===== config.mk =====
export PLATFORM = asap7
export DESIGN_NAME = sreg_reader
export DESIGN_NICKNAME = d
export VERILOG_FILES = /design/src/rtl/sreg_pkg.sv /design/src/rtl/sreg_lane_deser.sv /design/src/rtl/sreg_reader.sv
export SDC_FILE = /design/constraint.sdc
export NUM_CORES = 1
export LEC_CHECK = 0
export BUFFER_PORTS_ARGS = -buffer_cell BUFx2_ASAP7_75t_R
export CAP_MARGIN = 40
export CORE_MARGIN = 2
export CORE_UTILIZATION = 35
export CORNER = TC
export CTS_CLUSTER_DIAMETER = 25
export DETAILED_ROUTE_END_ITERATION = 8
export RECOVER_POWER = 100
export REMOVE_ABC_BUFFERS = 1
export SLEW_MARGIN = 20
export SYNTH_ARGS = -nofsm -noshare
export SYNTH_HDL_FRONTEND = slang
export SYNTH_SLANG_ARGS = --single-unit

===== constraint.sdc =====
# times in ps, capacitances in fF
create_clock -name sclk -period 594 [get_ports sclk]
set_clock_uncertainty 20 [all_clocks]
set_input_delay 118.8 -clock sclk [delete_from_list [all_inputs] [get_ports sclk]]
set_output_delay 118.8 -clock sclk [all_outputs]
set_load 2 [all_outputs]

===== src/rtl/sreg_pkg.sv =====
// Shared types and defaults for the pixel shift-chain reader.
package sreg_pkg;

  localparam int unsigned PIXEL_W   = 42;
  localparam int unsigned LANE_W    = PIXEL_W / 2;
  localparam int unsigned PIX_CNT_W = 16;

  typedef enum logic [1:0] {
    IDLE  = 2'd0,
    LOAD  = 2'd1,
    SHIFT = 2'd2,
    OUT   = 2'd3
  } sreg_rd_state_t;

endpackage


===== src/rtl/sreg_lane_deser.sv =====
// MSB-first serial-to-parallel converter for one lane of the pixel chain.
// o_word_c includes the bit on i_sdata, so the word is complete on the final sample.
module sreg_lane_deser #(
  parameter int unsigned W = 21
) (
  input  logic         i_sclk,
  input  logic         i_rst,
  input  logic         i_en,
  input  logic         i_sdata,
  output logic [W-1:0] o_word_c
);

  logic [W-2:0] r_sr;

  always_ff @(posedge i_sclk) begin
    if (i_rst) begin
      r_sr <= '0;
    end else if (i_en) begin
      r_sr <= o_word_c[W-2:0];
    end
  end

  assign o_word_c = {r_sr, i_sdata};

endmodule


===== src/rtl/sreg_reader.sv =====
// Frame reader for a two-lane pixel shift chain: load, shift out, hand pixels downstream.
// Optional frame counter output frame_id enabled by defining SREG_READER_FRAME_CNT_EN.
module sreg_reader #(
  parameter int unsigned PIXEL_W  = sreg_pkg::PIXEL_W,
  parameter int unsigned N_PIXELS = 16
) (
  input  logic               sclk,
  input  logic               rst,
  input  logic               start,
  output logic               load,
  output logic               shift,
  input  logic [1:0]         sdata_in,
  output logic [PIXEL_W-1:0] pixel_out,
  output logic               pixel_valid,
  input  logic               pixel_ready,
  output logic               pixel_last,
`ifdef SREG_READER_FRAME_CNT_EN
  output logic [15:0]        frame_id,
`endif
  output logic               busy
);

  import sreg_pkg::*;

  localparam int unsigned DESER_W   = PIXEL_W / 2;
  localparam int unsigned BIT_CNT_W = (DESER_W > 1) ? $clog2(DESER_W) : 1;
  localparam int unsigned LAST_BIT  = DESER_W - 1;
  localparam int unsigned LAST_PIX  = N_PIXELS - 1;

  sreg_rd_state_t r_state, w_state_nxt;

  logic [BIT_CNT_W-1:0] r_bit_cnt, w_bit_cnt_nxt;
  logic [PIX_CNT_W-1:0] r_pix_cnt, w_pix_cnt_nxt;
  logic [PIXEL_W-1:0]   r_pixel;
  logic [DESER_W-1:0]   w_word_hi, w_word_lo;

  logic r_load, r_shift, r_valid, r_last, r_busy;
  logic w_load_nxt, w_shift_nxt, w_valid_nxt, w_last_nxt, w_busy_nxt;
  logic w_hs, w_samp, w_pix_cap, w_more_pix;

  assign w_hs       = r_valid & pixel_ready;
  assign w_samp     = (r_state == SHIFT);
  assign w_more_pix = (r_pix_cnt < PIX_CNT_W'(LAST_PIX));

  // Lane 1 feeds the upper half of the pixel word, lane 0 the lower half.
  sreg_lane_deser #(.W(DESER_W)) u_deser_hi (
    .i_sclk   (sclk),
    .i_rst    (rst),
    .i_en     (w_samp),
    .i_sdata  (sdata_in[1]),
    .o_word_c (w_word_hi)
  );

  sreg_lane_deser #(.W(DESER_W)) u_deser_lo (
    .i_sclk   (sclk),
    .i_rst    (rst),
    .i_en     (w_samp),
    .i_sdata  (sdata_in[0]),
    .o_word_c (w_word_lo)
  );

  // Next state plus next values of the registered strobes.
  always_comb begin
    w_state_nxt   = r_state;
    w_bit_cnt_nxt = r_bit_cnt;
    w_pix_cnt_nxt = r_pix_cnt;
    w_pix_cap     = 1'b0;

    case (r_state)
      IDLE: begin
        if (start) begin
          w_state_nxt   = LOAD;
          w_pix_cnt_nxt = '0;
        end
      end
      LOAD: begin
        w_state_nxt   = SHIFT;
        w_bit_cnt_nxt = '0;
      end
      SHIFT: begin
        if (r_bit_cnt == BIT_CNT_W'(LAST_BIT)) begin
          w_state_nxt = OUT;
          w_pix_cap   = 1'b1;
        end else begin
          w_bit_cnt_nxt = BIT_CNT_W'(r_bit_cnt + 1'b1);
        end
      end
      OUT: begin
        if (w_hs) begin
          if (w_more_pix) begin
            w_pix_cnt_nxt = PIX_CNT_W'(r_pix_cnt + 1'b1);
            w_state_nxt   = LOAD;
          end else begin
            w_state_nxt = IDLE;
          end
        end
      end
      default: w_state_nxt = IDLE;
    endcase

    // The chain holds its last bit in place: no shift after the final sample.
    w_load_nxt  = (w_state_nxt == LOAD);
    w_shift_nxt = (w_state_nxt == SHIFT) && (w_bit_cnt_nxt != BIT_CNT_W'(LAST_BIT));
    w_valid_nxt = (w_state_nxt == OUT);
    w_last_nxt  = (w_state_nxt == OUT) && (w_pix_cnt_nxt == PIX_CNT_W'(LAST_PIX));
    w_busy_nxt  = (w_state_nxt != IDLE);
  end

  always_ff @(posedge sclk) begin
    if (rst) begin
      r_state   <= IDLE;
      r_bit_cnt <= '0;
      r_pix_cnt <= '0;
      r_load    <= 1'b0;
      r_shift   <= 1'b0;
      r_valid   <= 1'b0;
      r_last    <= 1'b0;
      r_busy    <= 1'b0;
      r_pixel   <= '0;
    end else begin
      r_state   <= w_state_nxt;
      r_bit_cnt <= w_bit_cnt_nxt;
      r_pix_cnt <= w_pix_cnt_nxt;
      r_load    <= w_load_nxt;
      r_shift   <= w_shift_nxt;
      r_valid   <= w_valid_nxt;
      r_last    <= w_last_nxt;
      r_busy    <= w_busy_nxt;
      if (w_pix_cap) begin
        r_pixel <= PIXEL_W'({w_word_hi, w_word_lo});
      end
    end
  end

  assign load        = r_load;
  assign shift       = r_shift;
  assign pixel_out   = r_pixel;
  assign pixel_valid = r_valid;
  assign pixel_last  = r_last;
  assign busy        = r_busy;

`ifdef SREG_READER_FRAME_CNT_EN
  logic [15:0] r_frame_id;
  logic        w_frame_done;

  assign w_frame_done = (r_state == OUT) && w_hs && !w_more_pix;

  // Advances after the final pixel handshake so the id stays tied to its frame.
  always_ff @(posedge sclk) begin
    if (rst) begin
      r_frame_id <= '0;
    end else if (w_frame_done) begin
      r_frame_id <= 16'(r_frame_id + 1'b1);
    end
  end

  assign frame_id = r_frame_id;
`endif

endmodule


# Yosys cells after proc, flatten, opt, wreduce, memory -nomap -nowiden
# Index checks and enable logic that the tools add are counted.
[word_totals]
in_bits = 6
output_inout_bits = 47
reg_bits = 110
elab_cells = 41
[op_classes]
n_eq_ne = 9
n_lt_le_gt_ge = 1
add_sub_neg = 2
mux = 13
n_bitwise = 1
n_reduce_logical = 4
[ops]
columns = ["operator", "n"]
rows = [
  ["$mux 16", 3],
  ["$pmux 16 s2", 1],
  ["$add 16x1->16 const B", 1],
  ["$eq 16x4->1 const B", 1],
  ["$lt 16x4->1 const B", 1],
  ["$pmux 5 s2", 1],
  ["$eq 2x2->1 const B", 4],
  ["$pmux 2 s4", 1],
  ["$mux 2", 3],
  ["$add 5x1->5 const B", 1],
  ["$eq 5x5->1 const B", 1],
  ["$mux 5", 1],
  ["$ne 5x5->1 const B", 1],
  ["$eq 2x1->1 const B", 2],
  ["$mux 1", 3],
  ["$logic_and 1x1->1", 2],
  ["$logic_not 2->1", 1],
  ["$reduce_bool 2->1", 1],
  ["$and 1x1->1", 1],
]

# Logic depth before layout (Yosys ltp)
# Gate-level depths: netlist (run 1).
[depth]
ltp_word = 6
ltp_mapped = 6
ltp_nobuf = 5

# Hierarchy
# Synthesis (run 1) repeated with hierarchy kept, for this count alone.
[unflattened]
hier_cells = 509
area_unflattened_um2 = 66.631
[modules_own_cells]
columns = ["mod", "area_per_inst_um2", "cells_per_inst", "instances", "seq_area_each_um2"]
rows = [
  ["sreg_reader", 43.507, 331, 1, 20.412],
  ["sreg_lane_deser", 11.562, 89, 2, 5.832],
]

# Least setup slack after synthesis (run 1)
# OpenSTA, ideal clock, no wires.
[synth_path]
path_type = "in2reg"
start = "input rst"
end = "register r_last, in the netlist pixel_last"
arrival_time_ps = 259.1
cell_stages = 6
setup_slack_ps = 294.8
setup_ps = 20.1
required_time_ps = 553.9
path_buffers = 2
cell_sequence = "BUFx2 -> INVx2 -> OA211x2 -> BUFx4f -> OA21x2 -> AND3x2"
[synth_lines]
columns = ["element", "line", "source"]
rows = [
  ["from (decl)", "sreg_reader.sv:8", "input logic rst,"],
  ["to (signal assigned)", "sreg_reader.sv:127", "r_last <= w_last_nxt;"],
  ["to (decl)", "sreg_reader.sv:37", "logic r_load, r_shift, r_valid, r_last, r_busy;"],
]

# Worst setup path after layout (run 1)
[layout_path]
start = "register r_state[0]"
end = "register r_pixel[17], in the netlist pixel_out[17]"
[layout_between]
elab_chain_len = 2
[layout_rtl]
columns = ["element", "line", "source"]
rows = [
  ["from (decl)", "sreg_reader.sv:30", "sreg_rd_state_t r_state, w_state_nxt;"],
  ["from (signal assigned)", "sreg_reader.sv:121", "r_state <= w_state_nxt;"],
  ["$eq 2x2->1", "sreg_reader.sv:69", "case (r_state)"],
  ["$mux 1", "sreg_reader.sv:69", ""],
  ["to (signal assigned)", "sreg_reader.sv:130", "r_pixel <= PIXEL_W'({w_word_hi, w_word_lo});"],
  ["to (decl)", "sreg_reader.sv:34", "logic [PIXEL_W-1:0] r_pixel;"],
]
# Every way passes these cells.
# A chain may end at the register's enable or synchronous reset.

==> results of run 1 <==
[worst max-delay path by stage]
stage / depth (start not counted) / to
6_report: 3 / pixel_out[17]$_SDFFE_PP0P_
5_1_grt: 3 / pixel_out[16]$_SDFFE_PP0P_
4_1_cts: 4 / pixel_out[17]$_SDFFE_PP0P_
3_5_place_dp: 4 / pixel_out[11]$_SDFFE_PP0P_
3_3_place_gp: 4 / shift$_SDFF_PP0_
2_1_floorplan: 4 / pixel_out[0]$_SDFFE_PP0P_
[cell families (layout without fill, tap and decap cells)]
family,count (synthesis),count (layout)
AOI/OAI and AO/OA,156,156
buffers and inverters,142,172
DFF,110,110
and+or+nand+nor,99,99
[registers in the layout, indices dropped and copies added, names as in the netlist]
name,count
u_deser_lo.r_sr,20
busy,1
load,1
pixel_out,42
u_deser_hi.r_sr,20
pixel_valid,1
r_bit_cnt,5
r_state,2
shift,1
pixel_last,1
r_pix_cnt,16
[power breakdown]
group	internal [W]	switching, W	leakage, nW
combinational	0.0000162	0.0000230	42.0
clock	0.0000389	0.0000725	1.84
sequential	0.000229	0.00000338	24.3
total	0.000285	0.0000988	68.2
[layout make-up]
type                            count  area, sq um
Inverter                          100         4.42
Fill cell                         905          113
Multi-Input combinational cell    255         25.9
Timing Repair Buffer               57         4.18
Clock buffer                       12         1.22
Clock inverter                      3        0.539
Sequential cell                   110         32.1
Tap cell                          100         2.92
[layer usage]
metal / vias up / global-route usage [%] / routed length, um
M7: - / 0 / 0
M6: 0 / 0 / 0
M5: 0 / 1.02 / 21
M4: 38 / 2.08 / 83
M3: 168 / 8.39 / 568
M2: 2328 / 10.5 / 518
M1: 1762 / - / -
[through the flow]
step	cells	util, %	setup WS [ps]
CTS	637	38.8	216
global placement	622	37.8	220
finish	637	38.6	156
global route	637	38.6	142
detailed placement	622	37.8	218
floorplan	465	-	80.7
[cells in the final DEF, fill, tap and decap left out]
| master | count |
|---|---|
| DFFHQNx1 | 109 |
| INVx1 | 98 |
| OA211x2 | 85 |
| BUFx2 | 56 |
| AO21x1 | 49 |
| OR3x1 | 44 |
| NOR2x1 | 17 |
| OA21x2 | 11 |
| BUFx4 | 9 |
| AND3x1 | 8 |
| NAND2x1 | 6 |
| OR4x1 | 5 |
| AOI21x1 | 5 |
| AND2x2 | 5 |
| OR2x2 | 4 |
| AND4x1 | 3 |
| AOI211x1 | 3 |
| AO32x1 | 3 |
| AND4x2 | 2 |
| NAND3x1 | 2 |
| BUFx4f | 2 |
| BUFx3 | 2 |
| INVx3 | 1 |
| INVx2 | 1 |
| AND5x1 | 1 |
| NOR3x1 | 1 |
| AND3x2 | 1 |
| INVx6 | 1 |
| CKINVDCx5p33 | 1 |
| INVx5 | 1 |
| DFFHQNx2 | 1 |
==> flow_summary.json, run 1 <==
{
  "status": "finished, final reports clean",
  "worst_ep_required_time_ps": 628,
  "die_h_um": 17.7,
  "hold_violations": 0,
  "grt-ovfl-total": 0,
  "synth-xor-area-share_pct": 0,
  "crit_fanout": 42,
  "hold_start": "r_pix_cnt[11]$_SDFF_PP0_",
  "clock-sinks": 110,
  "area_delta_synth_final_pct": 8.17,
  "reg2reg_to": "pixel_out[17]$_SDFFE_PP0P_",
  "gp_congestion": 0.542,
  "fp.dieW_um": 17.7,
  "ys_types": 29,
  "synthTopCellsByArea": "DFFHQNx1 49%, OA211x2 15%, AO21x1 6.5%, INVx1 6.4%, OR3x1 5.8%",
  "drv_cap": 0,
  "design_area_sq_um": 71.3,
  "dr.pass1.iters": 4,
  "holdPathStages": 1,
  "slowest_delay_ps": 143,
  "dpl-instance-area_sq_um": 69.7,
  "synth-simple-area-share_pct": 14.1,
  "final_layout_size_suffix_gt1_share_pct": 34.1,
  "insertion_delay_ps": 68,
  "synth_compound_area_share_pct": 25.5,
  "rows": 50,
  "leakagePower_nw": 68.2,
  "drc": 0,
  "period_needed_ps": 438,
  "min_period_over_period_pct": 73.8,
  "num_vias": 4296,
  "grt_max_degree": 66,
  "worstPathCellList": "AND2x2 > NAND2x1 > OA211x2",
  "whs_ps": 34.5,
  "p_per_area_mw_per_mm2": 5380,
  "clockBufferDepth": 2,
  "clkTransAtPathRegs_ps": 29,
  "ios": 53,
  "worstPathArrival_ps": 472,
  "htreeDepth": 3,
  "ys_ff_latch": 110,
  "min_path_type": "reg -> reg",
  "via_per_inst": 6.74,
  "cts_tree": "done",
  "cp_num_buf_inv": 0,
  "grt_pass1_wl_um": 1910,
  "async_flop_share_pct": 0,
  "hold_buffers": 0,
  "grt_use_total_pct": 4.51,
  "finalSetupViolCount": 0,
  "yosys.area.top_type_share_pct": 48.7,
  "cp-end-kind": "register",
  "cts_setup_buffers": 0,
  "drt-initial-drc-count": 201,
  "synth-main-ff-cell": "DFFHQNx1",
  "hold_end": "r_pix_cnt[11]$_SDFF_PP0_",
  "reg2reg_from": "r_state[0]$_SDFF_PP0_",
  "wl_per_cell_um": 1.87,
  "rsz0062_at_grt": "no",
  "portBuffers": 52,
  "slew_headroom_pct": 9.27,
  "tns_ps": 0,
  "worst-r2r-cell-count": 3,
  "cp-start-kind": "register",
  "totalWireLength_um": 1190,
  "cpLargestDelayFamily": "simple AND/OR/NAND/NOR gates",
  "grt_pass1_vias": 3909,
  "tightestPinTransition_ps": 290,
  "cts_resized": 0,
  "cp-startpoint": "r_state[0]$_SDFF_PP0_",
  "core_sq_um": 184,
  "synth_comb_area_leader": "compound AO/OA/AOI/OAI gates",
  "fin_nets": 539,
  "synth_fa_ha_area_share_pct": 0,
  "antenna_cells": 0,
  "die-area_sq_um": 314,
  "path_class": "reg -> reg",
  "ant_nets": 0,
  "synth_warnings": 1,
  "crit_path_top_delay_cell": "NAND2x1",
  "slew_viol_final": 0,
  "max_freq_mhz": 2280,
  "ff2ff_setup_slack_ps": 156,
  "cts_root_buf": "BUFx4",
  "synth_commonest_cells": "110 x DFFHQNx1, 97 x INVx1, 85 x OA211x2",
  "avgSynthCellArea_sq_um": 0.130,
  "synth_cells": 507,
  "synth_most_common_cell": "DFFHQNx1",
  "finalPower_w": 0.000383,
  "synth_area_sq_um": 65.9,
  "worst_ir_drop_vdd_v": 0.00168,
  "yosysTopAreaCell": "DFFHQNx1",
  "seq_area_frac_synth_pct": 48.7,
  "dp_hpwl_um": 769,
  "cts_buffers": 9,
  "initial_core_util_pct": 35.7
}
Power figures use the tool's default switching activity.
==> run 2, diff against run 1 <==
==> constraint.sdc (replaced) <==
# times in ps, capacitances in fF
create_clock -name sclk -period 361 [get_ports sclk]
set_clock_uncertainty 20 [all_clocks]
set_input_delay 72.2 -clock sclk [delete_from_list [all_inputs] [get_ports sclk]]
set_output_delay 72.2 -clock sclk [all_outputs]
set_load 2 [all_outputs]
==> flow_summary.json, run 2 (synthesis gave the netlist of run 1 again) <==
{
  "status": "finished, final reports clean",
  "min_period_over_period_pct": 90.9,
  "initial_core_util_pct": 35.7,
  "die_h_um": 17.7,
  "tightestPinTransition_ps": 159,
  "portBuffers": 52,
  "rows": 50,
  "insertion_delay_ps": 69,
  "clkTransAtPathRegs_ps": 33,
  "num_vias": 4286,
  "area_delta_synth_final_pct": 11.1,
  "hold_buffers": 0,
  "antenna_cells": 0,
  "via_per_inst": 6.69,
  "cp-start-kind": "register",
  "hold_violations": 0,
  "period_needed_ps": 328,
  "cts_tree": "done",
  "clock-sinks": 110,
  "leakagePower_nw": 71.2,
  "min_path_type": "in -> reg",
  "ios": 53,
  "hold_start": "rst",
  "clockBufferDepth": 2,
  "finalSetupViolCount": 0,
  "top_layer_used": "M5",
  "grt-ovfl-total": 0,
  "slew_viol_final": 0,
  "dr.pass1.iters": 4,
  "multi_input_area_sq_um": 25.9,
  "grt_pass1_vias": 3967,
  "cp-end-kind": "register",
  "fillers": 909,
  "layout_commonest_cell": "DFFHQNx1",
  "cts_buffers": 9,
  "max_freq_mhz": 3050,
  "wl_m3_um": 569,
  "totalWireLength_um": 1200,
  "seq_area_sq_um": 32.1,
  "final_cell_mix": "109 x DFFHQNx1, 97 x INVx1, 85 x OA211x2, 54 x BUFx2, 49 x AO21x1",
  "grt_max_degree": 72,
  "drt-initial-drc-count": 130,
  "final_layout_size_suffix_gt1_share_pct": 34.9,
  "cp-startpoint": "r_state[1]$_SDFF_PP0_",
  "finish.utilization_pct": 39.7,
  "drv_cap": 0,
  "fin_nets": 542,
  "cts_setup_buffers": 0,
  "gp_congestion": 0.529,
  "dp_hpwl_um": 778,
  "slew_headroom_pct": 50.5,
  "finalPower_w": 0.000724,
  "cts_resized": 0,
  "wl_m4_um": 99,
  "rsz0062_at_grt": "no",
  "drc": 0,
  "grt_pass1_wl_um": 1930,
  "wl_per_cell_um": 1.87,
  "core_sq_um": 184,
  "tns_ps": 0,
  "grt_use_total_pct": 4.58,
  "ant_nets": 0,
  "path_class": "reg -> reg",
  "cts_root_buf": "BUFx4",
  "worst_ep_required_time_ps": 397,
  "fp.dieW_um": 17.7,
  "largest_reg_flops": 42,
  "dp_slack_ps": 35.1,
  "crit_fanout": 42,
  "fin_ws_ps": 32.8,
  "reg2reg_from": "r_state[1]$_SDFF_PP0_",
  "htreeDepth": 3,
  "worstPathArrival_ps": 364,
  "die-area_sq_um": 314,
  "m2Wirelength_um": 508,
  "worst_ir_drop_vdd_v": 0.00341,
  "p_per_area_mw_per_mm2": 9890
}
-- run 2: layer usage --
metal | up-vias | global-route usage (%)
M2 | 2285 | 10.3
M3 | 200 | 8.92
M7 | - | 0
M6 | 0 | 0
M1 | 1769 | -
M5 | 0 | 0.860
M4 | 32 | 2.17
-- run 2: power by group --
| part | switching, W | leakage, nW | total [W] | internal [W] |
|---|---|---|---|---|
| registers | 0.00000486 | 24.3 | 0.000382 | 0.000377 |
| logic | 0.0000389 | 42.9 | 0.0000662 | 0.0000273 |
| clock network | 0.000129 | 4.01 | 0.000275 | 0.000146 |
| total | 0.000173 | 71.2 | 0.000724 | 0.000551 |
-- run 2: area by class of cell --
class / count / share of cell area, %
clock buffers: 13 / 3.33
clock inverters: 3 / 1.10
inverters: 100 / 6.06
multi-input cells: 255 / 35.4
flip-flops and latches: 110 / 43.8
well taps: 100 / 3.98
repair buffers: 60 / 6.25
-- run 2: final timing paths --
kind	endpoint	slack, ps	depth (start not counted)
worst max-delay path	pixel_out[8]$_SDFFE_PP0P_	33	4
worst min-delay path	r_pix_cnt[3]$_SDFF_PP0_	4	2
worst max register to register	pixel_out[8]$_SDFFE_PP0P_	33	4
worst min register to register	r_pix_cnt[11]$_SDFF_PP0_	33	1
-- run 2: worst max-delay path: stages, from the launching register on --
cell and delay [ps]:
DFFHQNx2 82, INVx3 23, AND2x2 49, NAND2x2 82, OA211x2 50
-- run 2: stage by stage --
step	cells	hold WS, ps	instance area [sq um]
finish	641	4.17	73.2
global placement	625	33.7	70.1
detailed placement	625	33.7	70.1
floorplan	465	32.3	62.6
CTS	641	2.60	73.3
global route	641	1.84	73.2
==> run 3, diff against run 2 <==
--- a/config.mk
+++ b/config.mk
@@ -14,7 +14,10 @@
 export DETAILED_ROUTE_END_ITERATION = 8
 export RECOVER_POWER = 100
 export REMOVE_ABC_BUFFERS = 1
+export SKIP_LAST_GASP = 1
 export SLEW_MARGIN = 20
 export SYNTH_ARGS = -nofsm -noshare
 export SYNTH_HDL_FRONTEND = slang
+export SYNTH_HIERARCHICAL = 1
+export SYNTH_MINIMUM_KEEP_SIZE = 0
 export SYNTH_SLANG_ARGS = --single-unit
==> flow_summary.json, run 3 <==
{
  "top_layer_used": "M5",
  "cts_root_buf": "BUFx4",
  "hold_end": "r_pix_cnt[2]$_SDFF_PP0_",
  "fin_ws_ps": 24.6,
  "fp.dieW_um": 17.8,
  "clkTransAtPathRegs_ps": 32,
  "async_flop_share_pct": 0,
  "grt-ovfl-total": 0,
  "p_per_area_mw_per_mm2": 8890,
  "dp_slack_ps": 40.4,
  "clockBufferDepth": 2,
  "wl_m4_um": 60,
  "p_switching_w": 0.000165,
  "gp_congestion": 0.562,
  "p_int_w": 0.000485,
  "dpl-instance-area_sq_um": 71.1,
  "totalWireLength_um": 1100,
  "synth_area_sq_um": 66.6,
  "ys_types": 28,
  "cts_resized": 0,
  "core_sq_um": 185,
  "hold_violations": 0,
  "initial_core_util_pct": 36.0,
  "ff2ff_setup_slack_ps": 25,
  "seqPwrFrac_pct": 59.2,
  "slew_viol_final": 0,
  "reg2reg_to": "u_deser_hi/r_sr[18]$_SDFFE_PP0P_",
  "insertion_delay_ps": 67,
  "synth-xor-area-share_pct": 0.241,
  "cts_buffers": 9,
  "final_layout_size_suffix_gt1_share_pct": 32.4,
  "ant_nets": 0,
  "wl_m3_um": 546,
  "largest_reg_flops": 42,
  "synth_cells": 509,
  "slew_headroom_pct": 61.1,
  "min_period_over_period_pct": 93.2,
  "portBuffers": 52,
  "htreeDepth": 3,
  "comb_power_share_pct": 8.5,
  "cts_tree": "done",
  "worst_ep_required_time_ps": 395,
  "fin_nets": 554,
  "drt-initial-drc-count": 92,
  "rsz0062_at_grt": "no",
  "synth-simple-area-share_pct": 19.8,
  "drc": 0,
  "area_delta_synth_final_pct": 9.71,
  "rows": 50,
  "synth_most_common_cell": "DFFHQNx1",
  "num_vias": 4083,
  "layout_commonest_cell": "DFFHQNx1",
  "seq_area_frac_synth_pct": 48.1,
  "grt_pass1_wl_um": 1820,
  "yosys.area.top_type_share_pct": 48.1,
  "grt_use_total_pct": 4.27,
  "cts_setup_buffers": 0,
  "cp-end-kind": "register",
  "fillers": 916,
  "synth-main-ff-cell": "DFFHQNx1",
  "cp-startpoint": "r_state[1]$_SDFF_PP0_",
  "synth_fa_ha_area_share_pct": 0,
  "dr.pass1.iters": 4,
  "avgSynthCellArea_sq_um": 0.131,
  "leakagePower_nw": 69.7,
  "synth_warnings": 34,
  "clock-sinks": 110,
  "crit_fanout": 43,
  "period_needed_ps": 336,
  "switching_share_pct": 25.3,
  "grt_max_degree": 44,
  "hold_start": "rst",
  "holdPathStages": 2,
  "synth_commonest_cells": "110 x DFFHQNx1, 107 x INVx1, 84 x NAND2x1",
  "drv_cap": 0,
  "synthTopCellsByArea": "DFFHQNx1 48%, OA211x2 14%, NAND2x1 11%, INVx1 7.0%, NOR2x1 2.5%",
  "reg2reg_from": "r_state[1]$_SDFF_PP0_",
  "dp_hpwl_um": 791,
  "synth_comb_area_leader": "simple AND/OR/NAND/NOR gates",
  "min_path_type": "in -> reg",
  "clkPwrFrac_pct": 32.3,
  "finalSetupViolCount": 0,
  "status": "finished, final reports clean",
  "tightestPinTransition_ps": 125,
  "die-area_sq_um": 317,
  "worstPathArrival_ps": 371,
  "m2Wirelength_um": 451,
  "die_h_um": 17.8,
  "ys_ff_latch": 110,
  "design_area_sq_um": 73.1,
  "ios": 53,
  "worst_ir_drop_vdd_v": 0.00221,
  "synth_compound_area_share_pct": 19.6,
  "worst-r2r-cell-count": 6,
  "wl_per_cell_um": 1.68,
  "cp-start-kind": "register",
  "hold_buffers": 0,
  "yosysTopAreaCell": "DFFHQNx1",
  "final_cell_mix": "110 x DFFHQNx1, 106 x INVx1, 84 x NAND2x1, 82 x OA211x2, 55 x BUFx2",
  "grt_pass1_vias": 3904,
  "via_per_inst": 6.26,
  "max_freq_mhz": 2970,
  "path_class": "reg -> reg",
  "tns_ps": 0,
  "antenna_cells": 0
}
## run 3: stage by stage
stage,total power (W),utilization (%),cells,hold WS [ps]
6_report,0.000650,39.5,652,9.71
5_1_grt,0.000669,39.5,652,5.26
4_1_cts,0.000656,39.6,652,7.19
3_5_place_dp,0.000458,38.4,637,34.0
3_3_place_gp,0.000457,38.4,637,33.7
2_1_floorplan,0.000450,-,475,32.3
## run 3: per-layer routing
layer,GRT usage [%],vias up
M7,0,-
M6,0,0
M5,1.81,0
M4,1.24,47
M3,8.61,151
M2,9.12,2167
M1,-,1718
## run 3: worst max-delay path: stages, from the launching register on
cell,delay [ps]
DFFHQNx1,59
INVx1,27
NAND2x1,41
INVx2,40
BUFx3,65
NAND2x1,30
OA211x2,30
## run 3: logic make-up (layout without fill, tap and decap cells)
kind of cell / count (synthesis) / after routing
buffers and inverters: 141 / 184
XOR/XNOR: 1 / 1
flip-flops: 110 / 110
AO/OA/AOI/OAI: 112 / 112
AND/OR/NAND/NOR: 145 / 145
## run 3: final cells by class
type,instances,area [sq um],area share [%]
well taps,100,2.92,3.99
clock inverters,4,0.846,1.16
clock buffers,11,1.47,2.01
flip-flops and latches,110,32.1,43.9
inverters,107,4.69,6.42
multi-input cells,258,26.4,36.1
repair buffers,62,4.74,6.48
## run 3: worst max-delay path by stage
stage,cells after the start,slack (ps),end
finish,6,25,u_deser_hi/r_sr[18]$_SDFFE_PP0P_
detailed placement,6,40,pixel_out[1]$_SDFFE_PP0P_
global placement,6,43,pixel_out[23]$_SDFFE_PP0P_
floorplan,6,-181,shift$_SDFF_PP0_
global route,6,13,u_deser_hi/r_sr[16]$_SDFFE_PP0P_
CTS,6,40,pixel_out[21]$_SDFFE_PP0P_
## run 3: power by group through the flow
stage	clock, W	sequential [W]	combinational [W]
global placement	0	0.000401	0.0000557
global route	0.000224	0.000386	0.0000591
finish	0.000210	0.000385	0.0000554
detailed placement	0	0.000401	0.0000564
floorplan	0	0.000402	0.0000479
CTS	0.000214	0.000385	0.0000566
